File: config.mk
export PLATFORM = asap7
export DESIGN_NAME = fetch_stage
export DESIGN_NICKNAME = d
export VERILOG_FILES = /design/src/rtl/fetch_stage.sv
export SDC_FILE = /design/constraint.sdc
export NUM_CORES = 1
export LEC_CHECK = 0
export BUFFER_PORTS_ARGS = -buffer_cell BUFx2_ASAP7_75t_R
export CAP_MARGIN = 30
export CORE_ASPECT_RATIO = 1.1
export CORE_MARGIN = 1
export CORE_UTILIZATION = 60
export CORNER = TC
export CTS_BUF_LIST = BUFx4_ASAP7_75t_R BUFx8_ASAP7_75t_R
export DETAILED_ROUTE_END_ITERATION = 10
export PLACE_DENSITY_LB_ADDON = 0.2
export SLEW_MARGIN = 20
export SYNTH_ARGS = -nofsm -noshare
export SYNTH_HDL_FRONTEND = slang
export SYNTH_SLANG_ARGS = --single-unit
File: constraint.sdc
# times in ps, capacitances in fF
create_clock -name clk -period 640 [get_ports clk]
set_input_delay 64 -clock clk [delete_from_list [all_inputs] [get_ports clk]]
set_output_delay 64 -clock clk [all_outputs]
set_load 0.5 [all_outputs]
File: src/rtl/fetch_stage.sv
// Instruction fetch stage: owns the PC, issues in-order word fetches, pairs each
// returned word with its PC and buffers if_id records {pc, pc4, instruction} for decode.
module fetch_stage #(
    parameter logic [31:0] RESET_PC = 32'h0000_0000,
    parameter int          DEPTH    = 2
) (
    input  logic        clk,
    input  logic        nrst,
    output logic        imem_req_valid,
    input  logic        imem_req_ready,
    output logic [31:0] imem_req_addr,
    input  logic        imem_rsp_valid,
    input  logic [31:0] imem_rsp_data,
    input  logic        redirect_valid,
    input  logic [31:0] redirect_pc,
    input  logic        id_ready,
    output logic        if_id_valid,
    output logic [95:0] if_id
);
    localparam int            PW      = $clog2(DEPTH);
    localparam int            CW      = PW + 1;
    localparam logic [CW:0]   DEPTH_C = (CW + 1)'(DEPTH);

    // Handshakes: a transfer happens in a cycle where valid and ready are both high
    // at the rising edge; the responder never back-pressures imem_rsp_valid.

    logic [31:0]   pc_q, pc_d;
    logic [31:0]   pcf_mem [DEPTH];
    logic [PW-1:0] pcf_wr_q, pcf_wr_d, pcf_rd_q, pcf_rd_d;
    logic [95:0]   buf_mem [DEPTH];
    logic [PW-1:0] buf_wr_q, buf_wr_d, buf_rd_q, buf_rd_d;
    logic [CW-1:0] buf_cnt_q, buf_cnt_d;
    logic [CW-1:0] inflight_q, inflight_d;
    logic [CW-1:0] drop_q, drop_d;

    logic          issue, rsp_acc, buf_push, buf_pop;
    logic [31:0]   rsp_pc;

    always_comb begin
        // Credits cover both in-flight fetches and buffered records, so a kept
        // response always finds a free buffer slot.
        imem_req_valid = nrst && !redirect_valid
                         && (({1'b0, inflight_q} + {1'b0, buf_cnt_q}) < DEPTH_C);
        imem_req_addr  = pc_q;
        issue          = imem_req_valid && imem_req_ready;
        rsp_acc        = imem_rsp_valid && (inflight_q != '0);
        rsp_pc         = pcf_mem[pcf_rd_q];
        if_id_valid    = (buf_cnt_q != '0);
        if_id          = if_id_valid ? buf_mem[buf_rd_q] : '0;
        buf_push       = rsp_acc && (drop_q == '0) && !redirect_valid;
        buf_pop        = if_id_valid && id_ready && !redirect_valid;

        pc_d       = issue ? pc_q + 32'd4 : pc_q;
        pcf_wr_d   = pcf_wr_q + PW'(issue);
        pcf_rd_d   = pcf_rd_q + PW'(rsp_acc);
        inflight_d = inflight_q + CW'(issue) - CW'(rsp_acc);
        buf_wr_d   = buf_wr_q + PW'(buf_push);
        buf_rd_d   = buf_rd_q + PW'(buf_pop);
        buf_cnt_d  = buf_cnt_q + CW'(buf_push) - CW'(buf_pop);
        drop_d     = drop_q;

        if (redirect_valid) begin
            // Everything still outstanding after this cycle predates the redirect.
            pc_d      = {redirect_pc[31:2], 2'b00};
            drop_d    = inflight_q - CW'(rsp_acc);
            buf_wr_d  = '0;
            buf_rd_d  = '0;
            buf_cnt_d = '0;
        end else if (rsp_acc && (drop_q != '0)) begin
            drop_d = drop_q - CW'(1);
        end
    end

    always_ff @(posedge clk or negedge nrst) begin
        if (!nrst) begin
            pc_q       <= RESET_PC;
            pcf_wr_q   <= '0;
            pcf_rd_q   <= '0;
            inflight_q <= '0;
            buf_wr_q   <= '0;
            buf_rd_q   <= '0;
            buf_cnt_q  <= '0;
            drop_q     <= '0;
        end else begin
            pc_q       <= pc_d;
            pcf_wr_q   <= pcf_wr_d;
            pcf_rd_q   <= pcf_rd_d;
            inflight_q <= inflight_d;
            buf_wr_q   <= buf_wr_d;
            buf_rd_q   <= buf_rd_d;
            buf_cnt_q  <= buf_cnt_d;
            drop_q     <= drop_d;
        end
    end

    // Storage arrays carry no reset; pointers and counts qualify every read.
    always_ff @(posedge clk) begin
        if (issue) begin
            pcf_mem[pcf_wr_q] <= pc_q;
        end
        if (buf_push) begin
            buf_mem[buf_wr_q] <= {rsp_pc, rsp_pc + 32'd4, imem_rsp_data};
        end
    end

    rsp_without_request_a: assert property (
        @(posedge clk) disable iff (!nrst) imem_rsp_valid |-> (inflight_q != '0));

endmodule
File: asap7_excerpts/config.mk
# Some lines of asap7/config.mk
# A value set with ?= is a default, which the design's own settings replace.
export DONT_USE_CELLS          = *x1p*_ASAP7* *xp*_ASAP7*
export DONT_USE_CELLS          += SDF* ICG*
export PLACE_DENSITY ?= 0.60
export MIN_ROUTING_LAYER       ?= M2
export MIN_CLK_ROUTING_LAYER   ?= M4
export MAX_ROUTING_LAYER       ?= M7
File: asap7_excerpts/tech.lef
# Some lines of asap7/lef/asap7_tech_1x_201209.lef
LAYER M2
  TYPE ROUTING ;
  DIRECTION HORIZONTAL ;
  WIDTH 0.018 ;
  PITCH 0.045 0.036 ;
END M2
LAYER M3
  TYPE ROUTING ;
  DIRECTION VERTICAL ;
  PITCH 0.036 ;
  WIDTH 0.018 ;
END M3
LAYER M4
  TYPE ROUTING ;
  DIRECTION HORIZONTAL ;
  PITCH 0.048 ;
  WIDTH 0.024 ;
END M4
LAYER M5
  TYPE ROUTING ;
  DIRECTION VERTICAL ;
  PITCH 0.048 ;
  WIDTH 0.024 ;
END M5
LAYER M6
  TYPE ROUTING ;
  DIRECTION HORIZONTAL ;
  PITCH 0.064 ;
  WIDTH 0.032 ;
END M6
LAYER M7
  TYPE ROUTING ;
  DIRECTION VERTICAL ;
  PITCH 0.064 ;
  WIDTH 0.032 ;
  TYPE ROUTING ;
  DIRECTION VERTICAL ;
END M7
# Some lines of asap7/lef/asap7sc7p5t_28_R_1x_220121a.lef
SITE asap7sc7p5t
  CLASS CORE ;
  SIZE 0.054 BY 0.270 ;
END asap7sc7p5t
File: asap7_excerpts/setRC.tcl
# Some lines of asap7/setRC.tcl
# Resistance in kohm and capacitance in fF, per um of wire. Final timing uses extracted values instead.
set_layer_rc -layer M2 -resistance 4.62311E-02 -capacitance 1.84542E-01
set_layer_rc -layer M3 -resistance 3.63251E-02 -capacitance 1.53955E-01
set_layer_rc -layer M4 -resistance 2.03083E-02 -capacitance 1.89434E-01
set_layer_rc -layer M5 -resistance 1.93005E-02 -capacitance 1.71593E-01
set_layer_rc -layer M6 -resistance 1.18619E-02 -capacitance 1.76146E-01
set_layer_rc -layer M7 -resistance 1.25311E-02 -capacitance 1.47030E-01
set_wire_rc -signal -resistance 3.23151E-02 -capacitance 1.73323E-01
set_wire_rc -clock -resistance 5.13971E-02 -capacitance 1.44549E-01
File: asap7_excerpts/cells.lib
/* Parts of the Liberty data used for synthesis and timing (excerpt, values as in the source).
   Cells: for some kinds of gate, the type with the most total area after synthesis of run 1. Some
   cells of the worst setup path after synthesis of run 1 are included. Some of that path's arcs
   have their delay table, with only the index points near the path's slews and loads. Of an arc's
   conditions, only those that set its delay on the path are kept. Units and nominal conditions, the
   same in each file, are given once. Other cells, attributes and tables are omitted. */
/* asap7/lib/NLDM/asap7sc7p5t_AO_RVT_TT_nldm_211120.lib.gz */
library (asap7sc7p5t_AO_RVT_TT_nldm_211120) {
  delay_model : table_lookup;
  capacitive_load_unit (1,ff);
  leakage_power_unit : "1pW";
  time_unit : "1ps";
  voltage_unit : "1V";
  nom_temperature : 25;
  nom_voltage : 0.7;
  operating_conditions (PVT_0P7V_25C) {
    process : 1;
    temperature : 25;
    voltage : 0.7;
  }
  lu_table_template (delay_template_7x7_x1) {
    variable_1 : input_net_transition;
    variable_2 : total_output_net_capacitance;
  }
  cell (AO21x1_ASAP7_75t_R) {
    area : 0.08748;
    leakage_power () {
      value : 121.333;
    }
    pin (Y) {
      direction : output;
      function : "(A1 * A2) + (B)";
    }
    pin (A1) {
      direction : input;
      capacitance : 0.556025;
    }
    pin (A2) {
      direction : input;
      capacitance : 0.57002;
    }
    pin (B) {
      direction : input;
      capacitance : 0.570737;
    }
  }
  cell (AO221x1_ASAP7_75t_R) {
    area : 0.1458;
    pin (Y) {
      direction : output;
      function : "(A1 * A2) + (B1 * B2) + (C)";
      timing () {
        related_pin : "C";
        timing_sense : positive_unate;
        timing_type : combinational;
        when : "(A1 * !A2 * B1 * !B2)";
        cell_fall (delay_template_7x7_x1) {
          index_1 ("10, 20");
          index_2 ("0.72, 1.44");
          values ( \
            "30.5744, 34.1732", \
            "33.0316, 36.6469" \
          );
        }
      }
    }
    pin (A1) {
      direction : input;
      capacitance : 0.47191;
    }
    pin (A2) {
      direction : input;
      capacitance : 0.437606;
    }
    pin (B1) {
      direction : input;
      capacitance : 0.517836;
    }
    pin (B2) {
      direction : input;
      capacitance : 0.484954;
    }
    pin (C) {
      direction : input;
      capacitance : 0.481658;
    }
  }
}
/* asap7/lib/NLDM/asap7sc7p5t_INVBUF_RVT_TT_nldm_220122.lib.gz */
library (asap7sc7p5t_INVBUF_RVT_TT_nldm_211120) {
  lu_table_template (delay_template_7x7_x1) {
    variable_1 : input_net_transition;
    variable_2 : total_output_net_capacitance;
  }
  cell (BUFx3_ASAP7_75t_R) {
    area : 0.08748;
    pin (Y) {
      direction : output;
      function : "A";
      timing () {
        related_pin : "A";
        timing_sense : positive_unate;
        timing_type : combinational;
        cell_fall (delay_template_7x7_x1) {
          index_1 ("5, 10, 20, 40");
          index_2 ("1.44, 2.88, 5.76");
          values ( \
            "16.6395, 18.8667, 22.6254", \
            "18.3329, 20.5664, 24.3236", \
            "22.0225, 24.2364, 27.9728", \
            "28.2286, 30.5576, 34.4179" \
          );
        }
      }
    }
    pin (A) {
      direction : input;
      capacitance : 0.62959;
    }
  }
}
/* asap7/lib/NLDM/asap7sc7p5t_OA_RVT_TT_nldm_211120.lib.gz */
library (asap7sc7p5t_OA_RVT_TT_nldm_211120) {
  lu_table_template (delay_template_7x7_x1) {
    variable_1 : input_net_transition;
    variable_2 : total_output_net_capacitance;
  }
  cell (OA211x2_ASAP7_75t_R) {
    area : 0.11664;
    pin (Y) {
      direction : output;
      function : "(A1 * B * C) + (A2 * B * C)";
      timing () {
        related_pin : "B";
        timing_sense : positive_unate;
        timing_type : combinational;
        when : "(A1 * A2 * C)";
        cell_fall (delay_template_7x7_x1) {
          index_1 ("20, 40");
          index_2 ("1.44, 2.88");
          values ( \
            "40.1358, 44.159", \
            "47.7278, 51.6978" \
          );
        }
      }
    }
    pin (A1) {
      direction : input;
      capacitance : 0.488092;
    }
    pin (A2) {
      direction : input;
      capacitance : 0.516908;
    }
    pin (B) {
      direction : input;
      capacitance : 0.393812;
    }
    pin (C) {
      direction : input;
      capacitance : 0.404454;
    }
  }
  cell (OA21x2_ASAP7_75t_R) {
    area : 0.10206;
    leakage_power () {
      value : 177.822;
    }
    pin (Y) {
      direction : output;
      function : "(A1 * B) + (A2 * B)";
    }
    pin (A1) {
      direction : input;
      capacitance : 0.554684;
    }
    pin (A2) {
      direction : input;
      capacitance : 0.584891;
    }
    pin (B) {
      direction : input;
      capacitance : 0.572654;
    }
  }
}
/* asap7/lib/NLDM/asap7sc7p5t_SEQ_RVT_TT_nldm_220123.lib */
library (asap7sc7p5t_SEQ_RVT_TT_nldm_220123) {
  lu_table_template (delay_template_7x7) {
    variable_1 : input_net_transition;
    variable_2 : total_output_net_capacitance;
  }
  cell (DFFASRHQNx1_ASAP7_75t_R) {
    area : 0.37908;
    pin (QN) {
      direction : output;
      function : "IQN";
      timing () {
        related_pin : "CLK";
        timing_sense : non_unate;
        timing_type : rising_edge;
        cell_fall (delay_template_7x7) {
          index_1 ("5, 10, 20");
          index_2 ("1.44, 2.88, 5.76");
          values ( \
            "58.133, 67.2161, 80.6453", \
            "59.8579, 68.9454, 82.3745", \
            "63.2169, 72.3062, 85.7377" \
          );
        }
      }
    }
    pin (CLK) {
      direction : input;
      capacitance : 0.462899;
    }
    pin (D) {
      direction : input;
      capacitance : 0.561679;
    }
    pin (RESETN) {
      direction : input;
      capacitance : 0.73979;
    }
    pin (SETN) {
      direction : input;
      capacitance : 1.07945;
    }
    ff (IQN,IQNN) {
      clear : "!SETN";
      clocked_on : "CLK";
      next_state : "!D";
      preset : "!RESETN";
    }
  }
  cell (DFFHQNx1_ASAP7_75t_R) {
    area : 0.2916;
    leakage_power () {
      value : 229.737;
    }
    pin (QN) {
      direction : output;
      function : "IQN";
    }
    pin (CLK) {
      direction : input;
      capacitance : 0.474736;
    }
    pin (D) {
      direction : input;
      capacitance : 0.558822;
    }
    ff (IQN,IQNN) {
      clocked_on : "CLK";
      next_state : "!D";
    }
  }
}
/* asap7/lib/NLDM/asap7sc7p5t_SIMPLE_RVT_TT_nldm_211120.lib.gz */
library (asap7sc7p5t_SIMPLE_RVT_TT_nldm_211120) {
  lu_table_template (delay_template_7x7_x1) {
    variable_1 : input_net_transition;
    variable_2 : total_output_net_capacitance;
  }
  cell (NAND2x1_ASAP7_75t_R) {
    area : 0.08748;
    leakage_power () {
      value : 91.2355;
    }
    pin (Y) {
      direction : output;
      function : "(!A) + (!B)";
    }
    pin (A) {
      direction : input;
      capacitance : 0.990183;
    }
    pin (B) {
      direction : input;
      capacitance : 0.990331;
    }
  }
  cell (OR5x1_ASAP7_75t_R) {
    area : 0.11664;
    pin (Y) {
      direction : output;
      function : "(A) + (B) + (C) + (D) + (E)";
      timing () {
        related_pin : "A";
        timing_sense : positive_unate;
        timing_type : combinational;
        cell_fall (delay_template_7x7_x1) {
          index_1 ("40, 80");
          index_2 ("0.72, 1.44");
          values ( \
            "45.0645, 49.4377", \
            "54.0777, 58.7202" \
          );
        }
      }
    }
    pin (A) {
      direction : input;
      capacitance : 0.516661;
    }
    pin (B) {
      direction : input;
      capacitance : 0.469667;
    }
    pin (C) {
      direction : input;
      capacitance : 0.468006;
    }
    pin (D) {
      direction : input;
      capacitance : 0.468636;
    }
    pin (E) {
      direction : input;
      capacitance : 0.505944;
    }
  }
}
# The excerpt's cells in the synthesized netlist of run 1
# synth_cells_by_type
cell	n	area_um2
DFFHQNx1	244	71.150
NAND2x1	209	18.283
AO21x1	185	16.184
DFFASRHQNx1	40	15.163
OA21x2	128	13.064
OA211x2	100	11.664
AO221x1	13	1.895
OR5x1	11	1.283
BUFx3	1	0.087
types not in the excerpt (24)	665	55.331
all cells	1596	204.105

# Cell delays on the worst setup path before layout of run 1
# No wires, ideal clock.
# synth_path_start
path_kind	reg-to-reg
launch_clk_at_ps	0.0
# synth_arcs
cell	arc	edges	input_transition_ps	output_load_fF	cell_delay_ps	t_out_ps
DFFASRHQNx1	CLK -> QN	rise -> fall	0.0	3.77	69.7	69.7
OR5x1	A -> Y	fall -> fall	43.8	0.63	45.4	115.0
BUFx3	A -> Y	fall -> fall	15.6	4.45	24.7	139.7
OR5x1	C -> Y	fall -> fall	14.7	1.20	48.1	187.8
BUFx6f	A -> Y	fall -> fall	20.0	5.34	23.2	211.0
OR2x6	B -> Y	fall -> fall	10.9	2.66	27.1	238.1
OR5x1	E -> Y	fall -> fall	11.2	1.29	50.3	288.5
OA211x2	B -> Y	fall -> fall	20.6	0.48	37.7	326.2
AO221x1	C -> Y	fall -> fall	12.3	0.56	30.3	356.5
# synth_capture
t_arrival_ps	356.5
t_required_ps	631.3
slack_ps	274.8

==> metrics.cfg, run 1 <==
[status]
outcome = completed

[power_and_ir_drop]
switching_share_pct = 33.0
p_sw_mw = 0.870
p_comb_share_pct = 41.6
powerDensity_mw_per_mm2 = 11500
worst_ir_drop_vdd_v = 0.00360
clock_power_share_pct = 16.5
p_leak_nw = 195
p_seq_share_pct = 41.9
power.internal_mw = 1.77

[cts]
path_clk_slew_ps = 17
cts_root_buffer = BUFx4
clk_path_buf_depth = 3
h-tree-depth = 2
cts_inserted_buffers = 35
cts_setup_buffers = 0
cts_tree = built
clock-sinks = 284
insertion_delay_ps = 92

[timing]
hold_viol_final = 0
clock-skew-final_ps = 6.26
period_needed_ps = 487
setup-tns-final_ps = 0
post-route-period-util_pct = 76.0
slew_viol_final = 0
slew_headroom_pct = 25.4
finalSetupViolations = 0
setup_ws_ps = 153
rsz0062_at_grt = no
worst_slew_pin_slew_ps = 239
max_freq_mhz = 2050

[placed_design]
dp_hpwl_mm = 2.83
port_buffers = 191
gp_congestion = 0.545
pre_cts_ws_ps = 194
place_inst = 1873

[critical_path]
cp-end-kind = primary output
cp.arrival_ps = 423
r2r_slack_ps = 196
required_ps = 576
cp-start-kind = flop
critPathMaxFanout = 78
critPathKind = flop to primary output

[synth]
async_flop_share_pct = 14.1
synth_area_leader_cell = DFFHQNx1
synth_cell_types = 33
netlist.area_leader.share_pct = 34.9
ys_seq_area_share_pct = 42.3
synth_top_flop_cell = DFFHQNx1
netlist_area_um2 = 204
ys_ff_latch = 284
synth.top_cells.by_area = DFFHQNx1 (35%), NAND2x1 (9.0%), AO21x1 (7.9%)
syn_avg_cell_area_um2 = 0.128
ys.warnings.count = 1
synth_cells = 1596

[layout]
antenna_cells = 0
fin_util_pct = 68.2
nFillCells = 1791
area_growth_pct = 12.4
layout_commonest_cell = DFFHQNx1
final_cell_mix = DFFHQNx1 (244), BUFx2 (236), NAND2x1 (209), AO21x1 (185), INVx1 (157)
final_cells = 1977
drive_above_1_share_pct = 36.8
final_nets = 1883

[routing]
drt_pass1_iterations = 4
viasPerCell = 7.47
ant_nets = 0
vias = 14800
drtIter0Drc = 386
route.detailed.wl_per_inst_um = 2.09
route.detailed.drc = 0
drt-total-wl_mm = 4.12

[global_route]
grt_pass1_vias = 13400
grt_start_max_net_pins = 95
grt_pass1_wl_mm = 6.58
grtUsageTotal_pct = 11.7
grt_overflow = 0

[die]
die_h_um = 21.3
std_cell_rows = 71
die_w_um = 19.6
pin_count = 200
die-area_um2 = 418
start_util_pct = 60.7
core_um2 = 336

[hold_path]
hp-class = input pin to asynchronous set/reset pin

[run]
drv_cap = 0

[power groups by stage]
stage / Clock [mW] / Sequential [mW] / Combinational, mW
after floorplan: 0 / 1.10 / 0.936
after global routing: 0.456 / 1.12 / 1.15
after detailed placement: 0 / 1.12 / 1.08
after global placement: 0 / 1.12 / 1.07
after CTS: 0.438 / 1.10 / 1.09
final: 0.436 / 1.10 / 1.10
[area by class of cell]
class                   instances  area (um^2)  area share (%)
well taps                     142         4.14            1.80
multi-input cells            1033          102            44.5
tie cells                      46         2.01           0.877
clock inverters                 2        0.131          0.0572
repair buffers                256         19.3            8.41
flip-flops and latches        284         86.3            37.6
inverters                     157         6.87            2.99
clock buffers                  57         8.66            3.77
[worst max-delay path, stage by stage (launching register included)]
cell,delay (ps)
DFFASRHQNx1,123
BUFx10,63
OA211x2,67
BUFx2,23
[Yosys cell counts (10+ instances only)]
cell,instances
DFFHQNx1,244
NAND2x1,209
AO21x1,185
INVx1,157
OA21x2,128
BUFx2,118
OA211x2,100
AND2x2,85
NOR2x1,83
DFFASRHQNx1,40
OR3x1,38
AOI21x1,29
OR4x1,23
AND3x1,20
XNOR2x2,19
AO32x1,18
OR2x2,18
OAI21x1,16
AO221x1,13
OR5x1,11
NOR3x1,10
[path summary, 6_finish.rpt]
| kind | startpoint | depth (start not counted) | end |
|---|---|---|---|
| worst min register to register | buf_mem[1][56] | 1 | buf_mem[1][56] |
| max in group asynchronous | nrst | 2 | buf_wr_q |
| min in group clk | redirect_pc[29] | 3 | imem_req_addr[29] |
| worst max register to register | pcf_rd_q | 7 | buf_mem[0][59] |
| worst max-delay path | buf_rd_q | 3 | if_id[77] |
| worst min-delay path | nrst | 2 | imem_req_addr[27] |
[through the flow]
stage | hold slack [ps] | cell area [um^2] | power [mW]
after floorplan | 42.8 | 206 | 2.03
after global placement | 51.5 | 217 | 2.19
after detailed placement | 51.8 | 217 | 2.21
after CTS | 3.08 | 229 | 2.64
after global routing | 1.04 | 229 | 2.72
final | 7.30 | 229 | 2.64
[registers in the layout, indices dropped and copies added (netlist names)]
name / count
drop_q: 2
buf_wr_q: 1
pcf_wr_q: 1
pcf_rd_q: 1
inflight_q: 2
imem_req_addr: 30
buf_cnt_q: 2
pcf_mem: 60
buf_mem: 184
buf_rd_q: 1
[per-layer routing]
metal	global-route usage (%)	wire, um	share of wire [%]	vias to the layer above
M7	0	0	0	-
M6	0	0	0	0
M5	2.02	94	2.3	0
M4	2.65	435	11	120
M3	23.7	2000	48	944
M2	28.6	1600	39	7935
M1	-	-	-	5764
[cell families (layout without fill, tap and decap cells)]
group           Yosys count  count (layout)  share of synthesized area, %
other cells               2              46                        0.0429
xor+xnor                 24              24                          1.89
flops                   284             284                          42.3
simple gates            506             506                          22.5
compound gates          503             503                          25.6
buf+inv                 277             472                          7.69
[timing repair]
action / in CTS / in global routing
hold endpoints to repair: 45 / 0
hold buffers: 45 / 0
setup endpoints to repair: 0 / 0
resized for setup: 0 / 0
No activity file was read; power rests on OpenSTA's default activity.
==> inputs of run 2 (changes only) <==
--- a/config.mk
+++ b/config.mk
@@ -9,7 +9,7 @@
 export CAP_MARGIN = 30
 export CORE_ASPECT_RATIO = 1.1
 export CORE_MARGIN = 1
-export CORE_UTILIZATION = 60
+export CORE_UTILIZATION = 54
 export CORNER = TC
 export CTS_BUF_LIST = BUFx4_ASAP7_75t_R BUFx8_ASAP7_75t_R
 export DETAILED_ROUTE_END_ITERATION = 10
==> constraint.sdc (replaced) <==
# times in ps, capacitances in fF
create_clock -name clk -period 410 [get_ports clk]
set_input_delay 41 -clock clk [delete_from_list [all_inputs] [get_ports clk]]
set_output_delay 41 -clock clk [all_outputs]
set_load 0.5 [all_outputs]
==> run 2 against run 1 <==
Worst setup slack worse by 140 ps. Register-to-register slack lost 180 ps. Non-clock buffer count is 134 higher. Sequential power is 56% higher. Largest cell class unchanged. Critical endpoint is now buf_mem[0][7].
==> metrics.cfg, run 2 (synthesis results as in run 1) <==
[status]
outcome = completed  ; unchanged

[timing]
setup_ws_ps = 13.9  ; was 153 ps
worst_slew_pin_slew_ps = 173  ; was 239 ps
slew_viol_final = 0  ; unchanged
finalSetupViolations = 0  ; unchanged
hold_viol_final = 0  ; unchanged
max_freq_mhz = 2520
setup-tns-final_ps = 0  ; unchanged
period_needed_ps = 396
slew_headroom_pct = 46.0  ; was 25.4%
rsz0062_at_grt = no  ; unchanged
post-route-period-util_pct = 96.6
clock-skew-final_ps = 6.84  ; was 6.26 ps

[layout]
drive_above_1_share_pct = 41.2  ; was 36.8%
final_cell_mix = BUFx2 (360), DFFHQNx1 (244), NAND2x1 (209), AO21x1 (185), INVx1 (157)  ; was DFFHQNx1 (244), BUFx2 (236), NAND2x1 (209), AO21x1 (185), INVx1 (157)
nFillCells = 1971  ; was 1791
layout_commonest_cell = BUFx2  ; was DFFHQNx1
final_nets = 2018  ; was 1883
regMostFlops = buf_mem  ; unchanged
antenna_cells = 0  ; unchanged
area_growth_pct = 17.9  ; was 12.4%
largest_reg_flops = 184  ; unchanged

[routing]
ant_nets = 0  ; unchanged
viasPerCell = 7.24  ; was 7.47
drt-total-wl_mm = 4.33  ; was 4.12 mm
route.detailed.drc = 0  ; unchanged
route.detailed.wl_per_inst_um = 2.04  ; was 2.09 um
drtIter0Drc = 390  ; was 386
drt_pass1_iterations = 5  ; was 4
vias = 15400  ; was 14800

[global_route]
grt_pass1_vias = 14000  ; was 13400
grt_overflow = 0  ; unchanged
grt_start_max_net_pins = 95  ; unchanged
grtUsageTotal_pct = 11.1  ; was 11.7%
grt_pass1_wl_mm = 6.90  ; was 6.58 mm

[die]
start_util_pct = 54.6  ; was 60.7%
pin_count = 200  ; unchanged
die-area_um2 = 460  ; was 418 um^2
core_um2 = 374  ; was 336 um^2
die_h_um = 22.4  ; was 21.3 um
die_w_um = 20.5  ; was 19.6 um
std_cell_rows = 75  ; was 71

[hold_path]
hp-class = input pin to flop  ; was input pin to asynchronous set/reset pin

[cts]
cts_tree = built  ; unchanged
path_clk_slew_ps = 16  ; was 17 ps
h-tree-depth = 2  ; unchanged
cts_root_buffer = BUFx4  ; unchanged
clk_path_buf_depth = 3  ; unchanged
insertion_delay_ps = 95  ; was 92 ps
cts_inserted_buffers = 36  ; was 35
cts_setup_buffers = 0  ; unchanged
clock-sinks = 284  ; unchanged

[critical_path]
cp-start-kind = flop  ; unchanged
cp.arrival_ps = 485  ; was 423 ps
cp-end-kind = flop  ; was primary output
critPathMaxFanout = 66  ; was 78
required_ps = 499  ; was 576 ps
critPathKind = flop to flop  ; was flop to primary output

[placed_design]
gp_congestion = 0.556  ; was 0.545
pre_cts_ws_ps = 38.5  ; was 194 ps
dp_hpwl_mm = 2.95  ; was 2.83 mm
port_buffers = 191  ; unchanged

[power_and_ir_drop]
powerDensity_mw_per_mm2 = 17500  ; was 11500 mW/mm^2
p_total_mw = 4.21  ; was 2.64 mW
p_leak_nw = 208  ; was 195 nW
worst_ir_drop_vdd_v = 0.00465  ; was 0.00360 V

[run]
drv_cap = 0  ; unchanged

run 2: changes by cell type in the layout (fill, tap and decap cells not counted), moves of 4 or more:
cell    before  now
BUFx4       18   13
BUFx2      236  360
BUFx6f       4   10
INVx2        1    5
run 2: worst max-delay path: stages (launching register included):
cell,delay [ps]
DFFASRHQNx1,72
AND2x2,34
NOR2x1,22
AND4x2,63
AND2x2,54
BUFx24,44
NOR2x1,21
AO21x1,25
BUFx2,19
run 2: area by class of cell:
type | count | area (um^2) | share of cell area (%)
clock buffers | 54 | 8.50 | 3.53
repair buffers | 390 | 30.0 | 12.5
well taps | 150 | 4.37 | 1.82
clock inverters | 8 | 0.510 | 0.212
tie cells | 46 | 2.01 | 0.836
multi-input cells | 1033 | 102 | 42.4
flip-flops and latches | 284 | 86.3 | 35.9
inverters | 157 | 6.87 | 2.85
run 2: stage by stage:
stage                     instances  utilization [%]  hold WS (ps)  area [um^2]
after floorplan                1640                -          19.8          206
after global placement         1891             58.6          51.4          219
after detailed placement       1891             58.6          51.9          219
after CTS                      2119             64.3         0.660          240
after global routing           2122             64.3         0.130          241
final                          2122             64.3          5.59          241
run 2: path summary, 6_finish.rpt:
kind	from	end	slack [ps]	cells after the start
max	inflight_q[0]	buf_mem[0][7]	14	8
min	redirect_pc[22]	imem_req_addr[22]	6	4
max reg2reg	inflight_q[0]	buf_mem[0][7]	14	8
min reg2reg	buf_mem[1][52]	buf_mem[1][52]	52	1
max in group asynchronous	nrst	inflight_q[1]	350	4
min in group asynchronous	nrst	imem_req_addr[28]	13	4
run 2: repair_timing:
action	in CTS	in global routing
resized for setup	0	1
setup endpoints to repair	0	19
endpoints found under the hold margin	138	3
hold buffers	166	3
run 2: layer usage:
layer | global-route usage [%] | wire length, um | vias to the layer above
M1 | - | - | 6036
M2 | 26.8 | 1740 | 8361
M3 | 22.8 | 2110 | 859
M4 | 2.81 | 392 | 109
M5 | 1.93 | 93 | 0
M6 | 0 | 0 | 0
M7 | 0 | 0 | -
run 2: power by group:
group	internal (mW)	leakage, nW	switching, mW	total (mW)
registers	1.45	62.2	0.273	1.72
clock network	0.397	11.8	0.293	0.690
logic	0.973	134	0.826	1.80
total	2.82	208	1.39	4.21
==> inputs of run 3 (changes only) <==
--- a/config.mk
+++ b/config.mk
@@ -5,15 +5,17 @@
 export SDC_FILE = /design/constraint.sdc
 export NUM_CORES = 1
 export LEC_CHECK = 0
+export ABC_CLOCK_PERIOD_IN_PS = 410
 export BUFFER_PORTS_ARGS = -buffer_cell BUFx2_ASAP7_75t_R
 export CAP_MARGIN = 30
 export CORE_ASPECT_RATIO = 1.1
 export CORE_MARGIN = 1
-export CORE_UTILIZATION = 54
+export CORE_UTILIZATION = 40
 export CORNER = TC
 export CTS_BUF_LIST = BUFx4_ASAP7_75t_R BUFx8_ASAP7_75t_R
 export DETAILED_ROUTE_END_ITERATION = 10
 export PLACE_DENSITY_LB_ADDON = 0.2
+export REMOVE_ABC_BUFFERS = 1
 export SLEW_MARGIN = 20
 export SYNTH_ARGS = -nofsm -noshare
 export SYNTH_HDL_FRONTEND = slang
==> run 3 against run 2 <==
Register-to-register slack better by 7 ps. Die area is 32% higher. Fmax is 1.7% higher. Combinational power is 3% lower. Cell count is 0.66% lower. Clock skew is 0.98 ps lower. Total power is 0.18% higher. Critical endpoint is now if_id[25]. Largest cell class unchanged. Largest power group unchanged.
==> metrics.cfg, run 3 (synthesis results as in run 1) <==
[timing]
slew_headroom_pct = 44.7  ; was 46.0%
finalSetupViolations = 0  ; unchanged
rsz0062_at_grt = no  ; unchanged
clock-skew-final_ps = 5.87  ; was 6.84 ps
setup_ws_ps = 20.6  ; was 13.9 ps
period_needed_ps = 389  ; was 396 ps
hold_viol_final = 0  ; unchanged
worst_slew_pin_slew_ps = 177  ; was 173 ps
max_freq_mhz = 2570  ; was 2520 MHz
slew_viol_final = 0  ; unchanged
post-route-period-util_pct = 95.0  ; was 96.6%

[routing]
ant_nets = 0  ; unchanged
vias = 15100  ; was 15400
drt_pass1_iterations = 4  ; was 5
route.layer.m2.wl_mm = 2.00  ; was 1.74 mm
route.detailed.drc = 0  ; unchanged
route.detailed.wl_per_inst_um = 2.27  ; was 2.04 um
viasPerCell = 7.17  ; was 7.24
drtIter0Drc = 294  ; was 390
wl_m3_mm = 2.28  ; was 2.11 mm
drt-total-wl_mm = 4.78  ; was 4.33 mm
wl_m4_um = 375  ; was 392 um

[critical_path]
cp_cell_sequence = NAND2x1 -> BUFx4 -> OA211x2 -> BUFx2  ; was AND2x2 -> NOR2x1 -> AND4x2 -> AND2x2 -> BUFx24 -> NOR2x1 -> AO21x1 -> BUFx2
critPathMaxFanout = 59  ; was 66
cp-end-kind = primary output  ; was flop
required_ps = 369  ; was 499 ps
critPathKind = flop to primary output  ; was flop to flop
cp-start-kind = flop  ; unchanged
slowest_stage = DFFASRHQNx1  ; unchanged
cp.arrival_ps = 348  ; was 485 ps
critPathMaxStageDelay_ps = 77  ; was 72 ps
r2r_slack_ps = 21  ; was 14 ps

[die]
core_um2 = 505  ; was 374 um^2
die-area_um2 = 605  ; was 460 um^2
start_util_pct = 40.4  ; was 54.6%
die_w_um = 23.5  ; was 20.5 um
std_cell_rows = 87  ; was 75
die_h_um = 25.7  ; was 22.4 um
pin_count = 200  ; unchanged

[power_and_ir_drop]
p_total_mw = 4.22  ; was 4.21 mW
worst_ir_drop_vdd_v = 0.00602  ; was 0.00465 V
powerDensity_mw_per_mm2 = 17600  ; was 17500 mW/mm^2
p_leak_nw = 208  ; about the same

[global_route]
grt_pass1_wl_mm = 7.39  ; was 6.90 mm
grtUsageTotal_pct = 9.37  ; was 11.1%
grt_overflow = 0  ; unchanged
grt_pass1_vias = 13700  ; was 14000
grt_start_max_net_pins = 83  ; was 95

[status]
outcome = completed  ; unchanged

[hold_path]
hp-class = input pin to asynchronous set/reset pin  ; was input pin to flop

[cts]
insertion_delay_ps = 84  ; was 95 ps
cts_inserted_buffers = 37  ; was 36
cts_root_buffer = BUFx8  ; was BUFx4
clk_path_buf_depth = 3  ; unchanged
path_clk_slew_ps = 17  ; was 16 ps
clock-sinks = 284  ; unchanged
cts_tree = built  ; unchanged
h-tree-depth = 2  ; unchanged

[layout]
largest_reg_flops = 184  ; unchanged
final_nets = 1977  ; was 2018
drive_above_1_share_pct = 40.1  ; was 41.2%
area_growth_pct = 17.3  ; was 17.9%
antenna_cells = 0  ; unchanged
layout_commonest_cell = BUFx2  ; unchanged
final_cell_mix = BUFx2 (303), DFFHQNx1 (244), NAND2x1 (209), AO21x1 (185), INVx1 (156)  ; was BUFx2 (360), DFFHQNx1 (244), NAND2x1 (209), AO21x1 (185), INVx1 (157)
regMostFlops = buf_mem  ; unchanged

[placed_design]
port_buffers = 191  ; unchanged
pre_cts_ws_ps = 28.7  ; was 38.5 ps
dp_hpwl_mm = 3.28  ; was 2.95 mm
gp_congestion = 0.568  ; was 0.556

[run]
drv_cap = 0  ; unchanged

==> run 3: cell types whose count changed in the layout (fill, tap and decap cells not counted), sizes merged <==
cell  previous run  this run
BUF            444       408
INV            165       163
==> run 3: worst paths after layout <==
kind	end	from	depth (start not counted)
min in group clk	imem_req_addr[2]	redirect_pc[2]	4
hold reg to reg	buf_mem[1][52]	buf_mem[1][52]	1
hold / removal	imem_req_addr[21]	nrst	3
setup / recovery	if_id[25]	buf_cnt_q[1]	4
setup reg to reg	buf_mem[0][63]	pcf_rd_q	7
max in group asynchronous	imem_req_addr[9]	nrst	3
==> run 3: worst max-delay path, delay by kind of cell (launching register included) <==
kind | cells | cell delay [ps]
AND/OR/NAND/NOR | 1 | 18
AO/OA/AOI/OAI | 1 | 71
buffers and inverters | 2 | 72
flip-flops | 1 | 77
==> run 3: timing repair <==
action,CTS,global route
resized for setup,0,1
endpoints found under the hold margin,137,1
setup buffers,0,0
hold buffers,111,1
endpoints found under the setup margin,0,1
==> run 3: per-stage QoR <==
stage                     area (um^2)  setup TNS, ps  hold WS (ps)  instances  utilization, %
after floorplan                   197         -62214          19.8       1520               -
after global placement            221              0          51.3       1930            43.8
after detailed placement          221              0          51.8       1930            43.8
after CTS                         239              0         0.705       2107            47.4
after global routing              239              0          4.17       2108            47.4
final                             239              0          8.96       2108            47.4
==> run 3: cell type report <==
type	instances	area (um^2)
Tap cell	174	5.07
Clock buffer	60	9.48
Multi-Input combinational cell	1033	102
Clock inverter	6	0.423
Inverter	157	6.88
Sequential cell	284	86.3
Timing Repair Buffer	348	27.3
Tie cell	46	2.01
Fill cell	2620	265
==> run 3: where the power goes <==
| part | leakage [nW] | total [mW] | internal, mW | switching [mW] |
|---|---|---|---|---|
| Combinational | 133 | 1.75 | 0.941 | 0.812 |
| Sequential | 62.2 | 1.72 | 1.45 | 0.273 |
| Clock | 13.1 | 0.744 | 0.442 | 0.302 |
| Total | 208 | 4.22 | 2.84 | 1.39 |
==> run 3: metal layers <==
metal | track usage (%) | vias up | share of wire, %
M7 | 0 | - | 0
M6 | 0 | 0 | 0
M5 | 2.16 | 0 | 2.7
M4 | 2.44 | 136 | 7.8
M3 | 18.5 | 692 | 48
M2 | 22.5 | 8333 | 42
M1 | - | 5957 | -
